### src/rtl/mem_access_pkg.sv
// Shared types and defaults for the memory access sequencer.
package mem_access_pkg;

    localparam int unsigned DEFAULT_DATA_WIDTH = 8;
    localparam int unsigned DEFAULT_ADDR_WIDTH = 8;

    // Request operation encoding as seen on req_op.
    typedef enum logic [1:0] {
        OP_LD   = 2'b00,
        OP_ST   = 2'b01,
        OP_SETB = 2'b10,
        OP_CLRB = 2'b11
    } op_t;

    // Sequencer states.
    typedef enum logic [2:0] {
        IDLE   = 3'd0,
        ACCESS = 3'd1,
        READ   = 3'd2,
        WRITE  = 3'd3,
        RESP   = 3'd4
    } state_t;

endpackage

### src/rtl/mem_access_unit_if.sv
// Request/response handshake bundle between the CPU datapath and the sequencer.
interface mem_access_unit_if #(
    parameter int unsigned DATA_WIDTH = mem_access_pkg::DEFAULT_DATA_WIDTH,
    parameter int unsigned ADDR_WIDTH = mem_access_pkg::DEFAULT_ADDR_WIDTH
) ();
    import mem_access_pkg::*;

    logic                  req_valid;
    logic                  req_ready;
    op_t                   req_op;
    logic [ADDR_WIDTH-1:0] req_addr;
    logic [DATA_WIDTH-1:0] req_wdata;
    logic                  rsp_valid;
    logic                  rsp_ready;
    logic [DATA_WIDTH-1:0] rsp_rdata;

    // CPU side: issues requests, consumes responses.
    modport master (
        output req_valid, req_op, req_addr, req_wdata, rsp_ready,
        input  req_ready, rsp_valid, rsp_rdata
    );

    // Sequencer side: accepts requests, produces responses.
    modport slave (
        input  req_valid, req_op, req_addr, req_wdata, rsp_ready,
        output req_ready, rsp_valid, rsp_rdata
    );

endinterface

### src/rtl/mem_access_unit.sv
// Single-request sequencer in front of a one-cycle registered single-port RAM,
// supporting load, store and atomic bit set/clear via read-modify-write.
module mem_access_unit
    import mem_access_pkg::*;
#(
    parameter int unsigned DATA_WIDTH = DEFAULT_DATA_WIDTH,
    parameter int unsigned ADDR_WIDTH = DEFAULT_ADDR_WIDTH
) (
    input  logic                  clk,
    input  logic                  rst_n,
    mem_access_unit_if.slave      bus,
    output logic                  ram_we,
    output logic [ADDR_WIDTH-1:0] ram_addr,
    output logic [DATA_WIDTH-1:0] ram_din,
    input  logic [DATA_WIDTH-1:0] ram_dout
);

    localparam int unsigned BIT_W = $clog2(DATA_WIDTH);

    state_t                state_q,     state_d;
    op_t                   op_q,        op_d;
    logic [ADDR_WIDTH-1:0] addr_q,      addr_d;
    logic [BIT_W-1:0]      idx_q,       idx_d;
    logic [DATA_WIDTH-1:0] rdata_q,     rdata_d;
    logic                  rsp_valid_q, rsp_valid_d;
    logic [DATA_WIDTH-1:0] rsp_rdata_q, rsp_rdata_d;
    logic                  ram_we_q,    ram_we_d;
    logic [DATA_WIDTH-1:0] ram_din_q,   ram_din_d;
    logic [DATA_WIDTH-1:0] bit_mask_c;
    logic                  req_ready_c;

    // Ready only in IDLE and never while reset is held.
    assign req_ready_c = rst_n && (state_q == IDLE);

    // Next-state and registered-output computation.
    always_comb begin
        state_d     = state_q;
        op_d        = op_q;
        addr_d      = addr_q;
        idx_d       = idx_q;
        rdata_d     = rdata_q;
        rsp_valid_d = rsp_valid_q;
        rsp_rdata_d = rsp_rdata_q;
        ram_we_d    = 1'b0;
        ram_din_d   = ram_din_q;
        bit_mask_c  = DATA_WIDTH'(1) << idx_q;

        case (state_q)
            IDLE: begin
                if (bus.req_valid && req_ready_c) begin
                    op_d    = bus.req_op;
                    addr_d  = bus.req_addr;
                    idx_d   = bus.req_wdata[BIT_W-1:0];
                    state_d = ACCESS;
                    // Store data and strobe are set up so the write lands in ACCESS.
                    if (bus.req_op == OP_ST) begin
                        ram_we_d  = 1'b1;
                        ram_din_d = bus.req_wdata;
                    end
                end
            end
            ACCESS: begin
                if (op_q == OP_ST) begin
                    rsp_valid_d = 1'b1;
                    rsp_rdata_d = '0;
                    state_d     = RESP;
                end else begin
                    state_d = READ;
                end
            end
            READ: begin
                rdata_d = ram_dout;
                if (op_q == OP_LD) begin
                    rsp_valid_d = 1'b1;
                    rsp_rdata_d = ram_dout;
                    state_d     = RESP;
                end else begin
                    // Modified word is prepared here so it is on ram_din during WRITE.
                    ram_we_d  = 1'b1;
                    ram_din_d = (op_q == OP_SETB) ? (ram_dout | bit_mask_c)
                                                  : (ram_dout & ~bit_mask_c);
                    state_d   = WRITE;
                end
            end
            WRITE: begin
                rsp_valid_d = 1'b1;
                rsp_rdata_d = rdata_q;
                state_d     = RESP;
            end
            RESP: begin
                if (bus.rsp_ready) begin
                    rsp_valid_d = 1'b0;
                    state_d     = IDLE;
                end
            end
            default: begin
                state_d = IDLE;
            end
        endcase
    end

    // State and datapath registers with synchronous reset.
    always_ff @(posedge clk) begin
        if (!rst_n) begin
            state_q     <= IDLE;
            op_q        <= OP_LD;
            addr_q      <= '0;
            idx_q       <= '0;
            rdata_q     <= '0;
            rsp_valid_q <= 1'b0;
            rsp_rdata_q <= '0;
            ram_we_q    <= 1'b0;
            ram_din_q   <= '0;
        end else begin
            state_q     <= state_d;
            op_q        <= op_d;
            addr_q      <= addr_d;
            idx_q       <= idx_d;
            rdata_q     <= rdata_d;
            rsp_valid_q <= rsp_valid_d;
            rsp_rdata_q <= rsp_rdata_d;
            ram_we_q    <= ram_we_d;
            ram_din_q   <= ram_din_d;
        end
    end

    // Write strobe gated by reset so no write commits on a reset edge.
    assign ram_we        = ram_we_q & rst_n;
    assign ram_addr      = addr_q;
    assign ram_din       = ram_din_q;
    assign bus.req_ready = req_ready_c;
    assign bus.rsp_valid = rsp_valid_q;
    assign bus.rsp_rdata = rsp_rdata_q;

endmodule

### src/flat_wrapper.sv
// flat-port wrapper written by rule: the top's interface ports become plain ports
module mem_access_unit_flat import mem_access_pkg::*;
#(
    parameter int unsigned DATA_WIDTH = DEFAULT_DATA_WIDTH,
    parameter int unsigned ADDR_WIDTH = DEFAULT_ADDR_WIDTH
)
  (clk, rst_n, ram_we, ram_addr, ram_din, ram_dout, bus_req_valid, bus_req_op, bus_req_addr, bus_req_wdata, bus_rsp_ready, bus_req_ready, bus_rsp_valid, bus_rsp_rdata);
  mem_access_unit_if #(.DATA_WIDTH(DATA_WIDTH), .ADDR_WIDTH(ADDR_WIDTH)) bus_i ();
  input  logic clk;
  input  logic rst_n;
  output logic ram_we;
  output logic [ADDR_WIDTH-1:0] ram_addr;
  output logic [DATA_WIDTH-1:0] ram_din;
  input  logic [DATA_WIDTH-1:0] ram_dout;
  input wire logic [$bits(bus_i.req_valid)-1:0] bus_req_valid;
  input wire logic [$bits(bus_i.req_op)-1:0] bus_req_op;
  input wire logic [$bits(bus_i.req_addr)-1:0] bus_req_addr;
  input wire logic [$bits(bus_i.req_wdata)-1:0] bus_req_wdata;
  input wire logic [$bits(bus_i.rsp_ready)-1:0] bus_rsp_ready;
  output wire logic [$bits(bus_i.req_ready)-1:0] bus_req_ready;
  output wire logic [$bits(bus_i.rsp_valid)-1:0] bus_rsp_valid;
  output wire logic [$bits(bus_i.rsp_rdata)-1:0] bus_rsp_rdata;
  assign bus_i.req_valid = bus_req_valid;
  assign bus_i.req_op = bus_req_op;
  assign bus_i.req_addr = bus_req_addr;
  assign bus_i.req_wdata = bus_req_wdata;
  assign bus_i.rsp_ready = bus_rsp_ready;
  assign bus_req_ready = bus_i.req_ready;
  assign bus_rsp_valid = bus_i.rsp_valid;
  assign bus_rsp_rdata = bus_i.rsp_rdata;
  mem_access_unit #(.DATA_WIDTH(DATA_WIDTH), .ADDR_WIDTH(ADDR_WIDTH)) u_core (.clk(clk), .rst_n(rst_n), .bus(bus_i), .ram_we(ram_we), .ram_addr(ram_addr), .ram_din(ram_din), .ram_dout(ram_dout));
endmodule
### config.mk
export PLATFORM = ihp-sg13g2
export DESIGN_NAME = mem_access_unit_flat
export DESIGN_NICKNAME = d
export VERILOG_FILES = /design/src/rtl/mem_access_pkg.sv /design/src/rtl/mem_access_unit_if.sv /design/src/rtl/mem_access_unit.sv /design/src/flat_wrapper.sv
export SDC_FILE = /design/constraint.sdc
export NUM_CORES = 1
export LEC_CHECK = 0
export BUFFER_PORTS_ARGS = -buffer_cell sg13g2_buf_2
export CORE_MARGIN = 17
export CORE_UTILIZATION = 55
export CTS_CLUSTER_DIAMETER = 80
export DETAILED_ROUTE_END_ITERATION = 7
export GPL_TIMING_DRIVEN = 0
export PLACE_DENSITY = 0.86
export SYNTH_ARGS = -nofsm -noshare
export SYNTH_HDL_FRONTEND = slang
export SYNTH_SLANG_ARGS = --single-unit
### constraint.sdc
create_clock -name clk -period 1.6 [get_ports clk]
set_clock_uncertainty 0.15 [all_clocks]
set_input_delay 0.16 -clock clk [delete_from_list [all_inputs] [get_ports clk]]
set_output_delay 0.16 -clock clk [all_outputs]
set_load 0.1 [all_outputs]
Yosys cells after proc, flatten, opt, wreduce, memory -nomap -nowiden

Index checks and enable logic that the tools add are counted.

Word-level logic and storage cells: 60
Output and inout port bits: 27
Memories: 0
Memory bits (read-only): 0
Bits in latches: 0
Bits in writable memories: 0
Flip-flop bits (word level): 42

$add $sub $neg: 0
Mux-type cells: 21
Div/mod/pow operators: 0
Bitwise operators: 4
Order comparisons: 0
Equal/unequal tests: 13
Shifts and indexed selects: 1
Reductions and logical operators: 12
Multipliers: 0

Operators by type and width:

| kind                  | number |
|---|---|
| $mux W8               | 6 |
| $pmux W8 S3           | 1 |
| $pmux W8 S2           | 1 |
| $pmux W3 S5           | 1 |
| $mux W3               | 4 |
| $and A8 B8 Y8         | 1 |
| $ne A2 B2 Y1 const B  | 4 |
| $not A8 Y8            | 1 |
| $or A8 B8 Y8          | 1 |
| $reduce_and A4 Y1     | 2 |
| $shl A1 B3 Y8 const A | 1 |
| $eq A3 B2 Y1 const B  | 2 |
| $mux W1               | 6 |
| $eq A2 B1 Y1 const B  | 2 |
| $ne A2 B1 Y1 const B  | 2 |
| $pmux W1 S4           | 1 |
| $reduce_and A2 Y1     | 2 |
| $reduce_bool A4 Y1    | 1 |
| $eq A3 B1 Y1 const B  | 1 |
| $eq A3 B3 Y1 const B  | 1 |
| $logic_not A3 Y1      | 1 |
| $reduce_and A3 Y1     | 1 |
| $reduce_bool A3 Y1    | 1 |
| $eq A2 B2 Y1 const B  | 1 |
| 5 further kinds       | 6 |

Depth between registers and ports, before layout

Gate-level depths: netlist (run 1).

Depth after elaboration: 6
Mapped depth: 7
Gate-level depth less buffers: 4

Worst setup path before layout (run 1)

No wires, ideal clock.

Path type: register -> register
From: register u_core.state_q[1]
To: register u_core.ram_din_q[6] (netlist: u_core.ram_din[6])
Cell stages (with the launch flop): 8
Data required time: 1.327 ns
Buffers on the path: 3
Data arrival time: 0.918 ns
Path slack: 0.409 ns
Cells stage by stage: dfrbpq_1 buf_8 nor2b_1 buf_2 nand4_1 buf_1 a221oi_1 nand2b_1

Longest elaborated chain between the ends: 5

RTL lines:

| element                            | line                                         | RTL |
|---|---|---|
| from (decl)                        | mem_access_unit.sv:20                        | `state_t state_q, state_d;` |
| from (signal assigned)             | mem_access_unit.sv:115                       | `state_q <= state_d;` |
| $logic_not A3 Y1                   | mem_access_unit.sv:33, mem_access_unit.sv:48 |  |
| $logic_and A1 B1 Y1                | mem_access_unit.sv:33                        | `assign req_ready_c = rst_n && (state_q == IDLE);` |
| $logic_and A1 B1 Y1                | mem_access_unit.sv:50                        | `if (bus.req_valid && req_ready_c) begin` |
| $ne A2 B2 Y1 (no source line)      | --                                           |  |
| $reduce_and A4 Y1 (no source line) | --                                           |  |
| to (signal assigned)               | mem_access_unit.sv:123                       | `ram_din_q <= ram_din_d;` |
| to (decl)                          | mem_access_unit.sv:28                        | `logic [DATA_WIDTH-1:0] ram_din_q, ram_din_d;` |

Parallel ways exist; a longest one is shown, timed or not.
A chain may end at the register's enable or synchronous reset.

Final worst setup path (run 1)

From: input bus_req_op[0]
To: register u_core.ram_din_q[6] (netlist: u_core.ram_din[6])

Longest elaborated chain between the ends: 3

RTL lines:

| element                            | line                  | RTL |
|---|---|---|
| from (decl)                        | flat_wrapper.sv:16    | `input wire logic [$bits(bus_i.req_op)-1:0] bus_req_op;` |
| $eq A2 B1 Y1                       | mem_access_unit.sv:56 | `if (bus.req_op == OP_ST) begin` |
| $ne A2 B2 Y1 (no source line)      | --                    |  |
| $reduce_and A4 Y1 (no source line) | --                    |  |

No other way between the ends.

==> flow_metrics.tcl, run 1 <==
set metrics [dict create \
    setup_ws_ns 0.102 \
    worst-path-buf-inv 2 \
    grt_max_degree 9 \
    final_cell_mix "57 x buf_2, 42 x dfrbpq_1, 42 x tiehi" \
    wl_metal4_um 498 \
    finalHoldViolations 0 \
    vias_per_cell 5.68 \
    grt_overflow 0 \
    fp.dieArea_um2 14600 \
    holdPathStages 4 \
    wl_metal2_mm 5.48 \
    cts.sinks 42 \
    drcViolationCount 0 \
    synth.avg_cell_area_um2 15.7 \
    netlist_area_um2 4160 \
    slew_headroom 0.857 \
    num_antenna_cells 0 \
    cp_max_fo 7 \
    cp_cell_sequence "dlygate4sd3_1, buf_2, nor2b_1, nand4_1, a221oi_1, nand2b_1" \
    drive_gt1_frac 0.168 \
    ant_nets 0 \
    cpMaxStageDelayCell "dlygate4sd3_1" \
    worstSetupStartpointType "primary input" \
    vdd.ir_drop.worst_v 0.00335 \
    min_period_ns 1.50 \
    syn_to_final_growth_pct 35.1 \
    fin_cells 416 \
    place_ws_ns 0.0819 \
    gp_congestion 0.527 \
    grt_setup_unrepaired "no" \
    routed_wl_mm 9.87 \
    synth-seq-area-share 0.494 \
    cpLargestDelayFamily "simple AND/OR/NAND/NOR gates" \
    drtIter0Drc 156 \
    grt_pass1_wl_mm 15.2 \
    wl_metal3_mm 3.84 \
    fillers 307 \
    synth-simple-area-share 0.246 \
    hold_path_class "primary input to flip-flop" \
    yosys.area.top_type "dfrbpq_1" \
    clkLatencyLatePin_ns 0.23 \
    io_buffers 55 \
    rr_worst_depth 8 \
    synth_xor_area_frac 0 \
    cp.depth 6 \
    slew_violations 0 \
    crit_arrival_ns 1.45 \
    wl_per_cell_um 23.7 \
    timing.final.crit_share 0.936 \
    clk_path_buf_depth 2 \
    finish.net_count 442 \
    leakage_nw 135 \
    cp.required_ns 1.55 \
    status "completed" \
    ys_types 27 \
    grt_pass1_vias 2324 \
    core.rowCount 22 \
    final_common_cell "buf_2" \
    clkTransAtPathRegs_ns 0.05 \
    cts_tree "done" \
    fp.dieH_um 121 \
    tns_ns 0 \
    pin_count 57 \
    dp_hpwl_mm 7.15 \
    post-cts-setup-buffers 0 \
    slowest_delay_ns 0.36 \
    htree_num_levels 3 \
    max_slew.worst_pin.slew_ns 0.359 \
    synth_comb_area_leader "simple AND/OR/NAND/NOR gates" \
    drt_pass1_iterations 4 \
    synth_warnings 1 \
    end_kind "flip-flop" \
    synth_area_leaders "dfrbpq_1 49%, a21oi_1 5.9%, mux2_1 5.7%, o21ai_1 5.0%, nand3_1 3.9%" \
    tap_cells 0 \
    cts_root_buffer "buf_4" \
    crit_type "primary input to flip-flop" \
    synth_cells 265 \
    cap_violations 0 \
    fmax_mhz 667 \
    ys_ff_latch 42 \
    vias 2363 \
    fp.dieW_um 121 \
    muxShareOfSynthArea 0.0567 \
    drv_fanout 0 \
    start_util 0.579 \
    powerDensity_nw_per_um2 420 \
    placed_cells 378 \
    synth_compound_area_frac 0.133 \
    track_usage 0.0958 \
    synth_top_area_share 0.494 \
    cts_buffers 9 \
    antenna_found_initial 0 \
    setup_viol 0 \
    core_area_um2 7190 \
]
==> per-stage QoR <==
stage / instance area, um^2 / power (mW) / utilization / hold WS [ns]
after detailed placement: 5080 / 1.87 / 0.707 / 0.129
after global placement: 4960 / 1.85 / 0.690 / 0.125
after CTS: 5620 / 2.37 / 0.782 / 0.00746
final: 5620 / 2.36 / 0.783 / 0.0193
after global routing: 5620 / 2.45 / 0.783 / 0.0194
after floorplan: 4460 / 1.77 / - / 0.116
==> path summary, 6_finish.rpt <==
check,end,startpoint,slack [ns]
worst max-delay path,u_core.ram_din[6],bus_req_op[0],0.10
worst min-delay path,u_core.ram_din[5],bus_req_wdata[5],0.02
worst max register to register,u_core.ram_din[6],u_core.state_q[1],0.11
worst min register to register,u_core.ram_din[1],u_core.ram_din[1],0.15
==> per-layer routing <==
metal,track usage,share of wire
Metal2,0.266,0.56
Metal3,0.133,0.39
Metal4,0.000649,0.050
Metal5,0,0.0047
==> kinds of logic after synthesis <==
| logic type | Yosys count |
|---|---|
| AOI/OAI and AO/OA | 57 |
| buffers and inverters | 40 |
| DFF | 42 |
| muxes | 13 |
| other | 1 |
| and+or+nand+nor | 112 |
==> tightest hold or removal path, delay by kind of cell <==
family                 cells  cell delay, ns
AO/OA/AOI/OAI              2            0.08
AND/OR/NAND/NOR            1            0.07
buffers and inverters      1            0.06
==> sequential cells by signal, summed over array words and instances (netlist names) <==
name and cells:
u_core.rdata_q 8, u_core.bus.rsp_valid 1, u_core.op_q 2, u_core.ram_we_q 1, u_core.idx_q 3, u_core.bus.rsp_rdata 8
u_core.state_q 3, u_core.ram_addr 8, u_core.ram_din 8
==> synth_stat cells, drive strengths merged <==
cell type / n
nand4: 11
nand2b: 10
and2: 12
or3: 2
nor4: 2
dfrbpq: 42
tiehi: 1
and3: 2
and4: 2
or2: 2
a21oi: 27
o21ai: 23
mux2: 13
nand3b: 4
nand2: 22
inv: 21
a21o: 2
a221oi: 5
nand3: 18
nor2: 13
buf: 19
nor3: 1
nor2b: 11
==> layout make-up <==
type                       instances  area (um^2)  area share
buffer                            19          172      0.0307
clock buffer                       9          131      0.0232
clock inverter                     6         32.7     0.00581
inverter                          21          114      0.0203
multi-input combinational        182         1810       0.322
sequential                        42         2060       0.366
tie                               42          305      0.0542
timing repair buffer              95         1000       0.178
==> power by group <==
part,switching [mW],internal [mW],total [mW]
Sequential,0.0212,1.48,1.50
Clock,0.245,0.218,0.463
Combinational,0.257,0.142,0.400
==> timing repair <==
action / 4_1_cts / 5_1_grt
endpoints found under the setup margin: 0 / 6
resized for setup: 0 / 1
hold buffers: 23 / 0
endpoints found under the hold margin: 23 / 0
Note: power is estimated with default switching activity, not from simulation.
==> run 2: changes to the inputs <==
ABC_AREA = 1   (was not set)
CORE_ASPECT_RATIO = 0.7   (was not set)
CORE_UTILIZATION = 54   (was 55)
PLACE_DENSITY = 0.85   (was 0.86)
==> flow_metrics.tcl, run 2 <==
set metrics [dict create \
    status "completed" \
    slew_headroom 0.774 \
    fp.dieH_um 107 \
    cts_tree "done" \
    setup_ws_ns 0.112 \
    drv_fanout 0 \
    cts_buffers 9 \
    synth-seq-area-share 0.507 \
    placed_area_um2 4970 \
    dp_hpwl_mm 7.05 \
    fp.dieW_um 138 \
    ys_types 26 \
    leakage_nw 128 \
    drtIter0Drc 152 \
    wl_per_cell_um 21.7 \
    finalHoldViolations 0 \
    clkLatencyLatePin_ns 0.23 \
    synth_cells 287 \
    synth_warnings 1 \
    fp.dieArea_um2 14700 \
    tap_cells 0 \
    wl_metal4_um 360 \
    worstSetupStartpoint "rst_n" \
    syn_to_final_growth_pct 35.7 \
    grt_setup_unrepaired "no" \
    setup_viol 0 \
    maxUsedRoutingLayer "Metal4" \
    timing.final.crit_share 0.930 \
    pin_count 57 \
    grt_max_degree 9 \
    worstSetupStartpointType "primary input" \
    final_cell_mix "65 x nand2_1, 64 x buf_2, 42 x tiehi" \
    placed_cells 398 \
    synth_common_cells "65 x nand2_1, 42 x dfrbpq_1, 31 x inv_1" \
    ys_ff_latch 42 \
    antenna_found_initial 0 \
    min_period_ns 1.49 \
    max_slew.worst_pin.slew_ns 0.567 \
    fin_cells 435 \
    clk_path_buf_depth 2 \
    core_area_um2 7020 \
    drcViolationCount 0 \
    gp_congestion 0.523 \
    yosys.area.top_type "dfrbpq_1" \
    grt_overflow 0 \
    cp.required_ns 1.29 \
    hold_path_class "primary input to flip-flop" \
    grt_pass1_vias 2387 \
    wl_metal3_mm 4.16 \
    num_antenna_cells 0 \
    fmax_mhz 672 \
    rrSetupSlack_ns 0.12 \
    powerDensity_nw_per_um2 643 \
    cap_violations 0 \
    crit_arrival_ns 1.18 \
    routed_wl_mm 9.43 \
    rr_worst_depth 9 \
    reg2reg_to "u_core.ram_din[0]" \
    io_buffers 56 \
    grt_pass1_wl_mm 15.0 \
    clkTransAtPathRegs_ns 0.05 \
    vdd.ir_drop.worst_v 0.00807 \
    crit_type "primary input to primary output" \
    ant_nets 0 \
    start_util 0.578 \
    vias_per_cell 5.23 \
    synth_top_flop_cell "dfrbpq_1" \
    place_ws_ns -0.180 \
    seq_area_um2 2060 \
    htree_num_levels 3 \
    end_kind "primary output" \
    core.rowCount 18 \
    yosys.cell_count.top_type "nand2_1" \
    final_common_cell "nand2_1" \
    finish.net_count 461 \
    drt_pass1_iterations 4 \
    cp_max_fo 8 \
    synth.avg_cell_area_um2 14.1 \
    multi_input_area_um2 1700 \
    vias 2276 \
    cts_root_buffer "buf_4" \
    wl_metal2_mm 4.91 \
    netlist_area_um2 4060 \
    r2r_start "u_core.state_q[2]" \
    stdcell_area_um2 5510 \
    drive_gt1_frac 0.207 \
    crit_end "ram_we" \
    slew_violations 0 \
    track_usage 0.0932 \
    synth_top_area_share 0.507 \
    synth_area_leaders "dfrbpq_1 51%, nand2_1 12%, nor2_1 5.4%, nand3_1 4.9%, o21ai_1 4.2%" \
    cts.sinks 42 \
    fillers 322 \
]
## run 2: changes by cell type after synthesis, sizes merged, moves of 4 or more
cell / change
nand2: +45
nor2: +19
mux2: -13
a21oi: -12
and2: -12
inv: +12
nand4: -10
nor3: +9
a22oi: +8
buf: -7
a221oi: -5
nand3: +4
o21ai: -4
## run 2: where the power goes
group,total (mW),switching (mW),internal [mW]
Sequential,1.77,0.0800,1.69
Clock,0.469,0.251,0.218
Combinational,1.30,0.916,0.384
## run 2: timing repair
| action | in CTS | in global routing |
|---|---|---|
| hold buffers | 20 | 1 |
| gates resized for setup | 4 | 6 |
| setup buffers | 1 | 0 |
| endpoints found under the hold margin | 20 | 1 |
| pin swaps | 0 | 1 |
| setup endpoints to repair | 14 | 18 |
| cloned | 0 | 0 |
## run 2: worst min path at each step
stage                       startpoint                  to  slack [ns]  cells past startpoint
finish                   bus_rsp_ready   u_core.state_q[2]        0.02                      3
detailed placement  u_core.ram_addr[4]  u_core.ram_addr[4]        0.14                      2
global route             bus_rsp_ready   u_core.state_q[2]       0.003                      3
floorplan                  ram_dout[0]   u_core.rdata_q[0]        0.12                      2
global placement    u_core.ram_addr[2]  u_core.ram_addr[2]        0.13                      2
CTS                      bus_rsp_ready   u_core.state_q[2]       0.007                      3
## run 2: cells by family (layout without fill, tap and decap cells)
family,count (synthesis),in the layout,synth area share
DFF,42,42,0.507
other,1,42,0.00179
and+or+nand+nor,157,157,0.319
buffers and inverters,45,152,0.0742
AOI/OAI and AO/OA,42,42,0.0987
## run 2: stage by stage
stage          power, mW   util  hold slack, ns  TNS, ns
6_report            3.54  0.784          0.0200        0
5_1_grt             3.69  0.784         0.00341        0
4_1_cts             3.52  0.779         0.00687        0
3_5_place_dp        3.02  0.707           0.138    -1.52
3_3_place_gp        2.94  0.693           0.133        0
2_1_floorplan       2.71      -           0.120        0
## run 2: final cells by class
class,count,share of cell area
Timing Repair Buffer,92,0.178
Inverter,33,0.0333
Buffer,12,0.0214
Multi-Input combinational cell,199,0.308
Sequential cell,42,0.374
Clock inverter,6,0.00593
Clock buffer,9,0.0237
Tie cell,42,0.0553
## run 2: routing by layer
metal	track usage	vias to the layer above
Metal1	-	1201
Metal2	0.236	1002
Metal3	0.149	73
Metal4	0.00101	0
Metal5	0	-
## run 2: worst max-delay path, cell delays in order
cell	delay [ns]
buf_2	0.07
buf_1	0.11
buf_1	0.19
buf_1	0.17
buf_2	0.16
nand2_1	0.07
inv_1	0.03
buf_2	0.21
==> run 3: changes to the inputs <==
CORE_UTILIZATION = 50   (was 54)
GPL_ROUTABILITY_DRIVEN = 0   (was not set)
PLACE_DENSITY = not set   (was 0.85)
PLACE_DENSITY_LB_ADDON = 0.25   (was not set)
==> flow_metrics.tcl, run 3 (synthesis gave the netlist of run 2 again) <==
set metrics [dict create \
    antenna_found_initial 0 \
    start_util 0.528 \
    cp_max_fo 8 \
    core_area_um2 7690 \
    final_cell_mix "65 x nand2_1, 64 x buf_2, 42 x tiehi" \
    grt_overflow 0 \
    htree_num_levels 3 \
    slew_headroom 0.780 \
    cts.sinks 42 \
    dp_hpwl_mm 7.01 \
    vias 2290 \
    cts_buffers 9 \
    hold_slack_ns 0.0355 \
    min_period_ns 1.48 \
    combPwrFrac 0.366 \
    fmax_mhz 673 \
    io_buffers 56 \
    powerDensity_nw_per_um2 642 \
    num_antenna_cells 0 \
    drtIter0Drc 217 \
    tap_cells 0 \
    clkLatencyLatePin_ns 0.23 \
    grt_max_degree 9 \
    end_kind "flip-flop" \
    grt_pass1_wl_mm 14.9 \
    cts_tree "done" \
    timing.final.crit_share 0.928 \
    track_usage 0.0851 \
    p_int_mw 2.29 \
    vias_per_cell 5.26 \
    power.share.switching 0.351 \
    worstSetupStartpointType "flip-flop" \
    drcViolationCount 0 \
    fp.dieW_um 142 \
    status "completed" \
    max_slew.worst_pin.slew_ns 0.551 \
    cap_violations 0 \
    fp.dieArea_um2 15500 \
    p_clk_frac 0.132 \
    slew_violations 0 \
    syn_to_final_growth_pct 35.6 \
    drt_pass1_iterations 4 \
    grt_setup_unrepaired "no" \
    clk_path_buf_depth 2 \
    utilization 0.716 \
    leakage_nw 162 \
    drv_fanout 0 \
    crit_arrival_ns 1.42 \
    p_sw_mw 1.24 \
    ant_nets 0 \
    final_common_cell "nand2_1" \
    cts_root_buffer "buf_4" \
    core.rowCount 19 \
    cp.required_ns 1.53 \
    setup_viol 0 \
    fillers 405 \
    drive_gt1_frac 0.205 \
    wl_per_cell_um 21.3 \
    stdcell_area_um2 5500 \
    clkTransAtPathRegs_ns 0.05 \
    multi_input_area_um2 1690 \
    pin_count 57 \
    placed_area_um2 4970 \
    grt_pass1_vias 2378 \
    routed_wl_mm 9.25 \
    vdd.ir_drop.worst_v 0.00741 \
    finalHoldViolations 0 \
    crit_type "flip-flop to flip-flop" \
    seq_area_um2 2060 \
    power_frac_seq 0.502 \
    finish.net_count 461 \
    fp.dieH_um 109 \
    hold_path_class "primary input to flip-flop" \
]
run 3: cell count changes in the layout (fill, tap and decap cells not counted):
| cell | change |
|---|---|
| nor2_1 | +1 |
| nor2_2 | -1 |
run 3: critical path: stages (launching register included):
cell and delay (ns):
dfrbpq_1 0.22, nor2_2 0.10, nand3_1 0.16, nor2_1 0.15
inv_2 0.12, buf_2 0.12, buf_1 0.17, o21ai_1 0.15
run 3: path summary, 6_finish.rpt:
check	startpoint	endpoint	slack [ns]	depth (start not counted)
worst max register to register	u_core.state_q[0]	u_core.ram_addr[4]	0.12	7
worst max-delay path	u_core.state_q[0]	u_core.ram_addr[4]	0.12	7
worst min register to register	u_core.ram_addr[2]	u_core.ram_addr[2]	0.15	2
worst min-delay path	bus_rsp_ready	u_core.state_q[2]	0.04	3
run 3: layout make-up:
cell class	instances	area share
Buffer	12	0.0214
Inverter	33	0.0333
Clock buffer	9	0.0237
Tie cell	42	0.0554
Clock inverter	6	0.00593
Timing Repair Buffer	92	0.178
Sequential cell	42	0.374
Multi-Input combinational cell	199	0.308
run 3: power groups by stage:
stage	sequential (mW)	clock, mW	combinational, mW
after floorplan	2.17	0	0.534
after global placement	1.78	0	1.16
after detailed placement	1.79	0	1.23
after CTS	1.77	0.476	1.28
after global routing	1.79	0.515	1.40
final	1.77	0.467	1.30
run 3: layer usage:
layer	global-route usage	vias up	wire length, um
Metal5	0	-	0
Metal1	-	1197	-
Metal3	0.136	63	4110
Metal2	0.211	1030	4910
Metal4	0	0	227
run 3: through the flow:
stage	std cells	setup TNS, ns	setup WS, ns	total power, mW
floorplan	328	0	0.444	2.71
global placement	384	0	0.236	2.94
detailed placement	398	-1.81	-0.201	3.02
CTS	435	0	0.0116	3.52
global route	435	0	0.00882	3.71
finish	435	0	0.115	3.54
run 3: repair_timing:
| action | 4_1_cts | 5_1_grt |
|---|---|---|
| endpoints found under the hold margin | 21 | 0 |
| setup buffers | 1 | 0 |
| gates resized for setup | 4 | 5 |
| hold buffers | 21 | 0 |
| setup endpoints to repair | 15 | 17 |
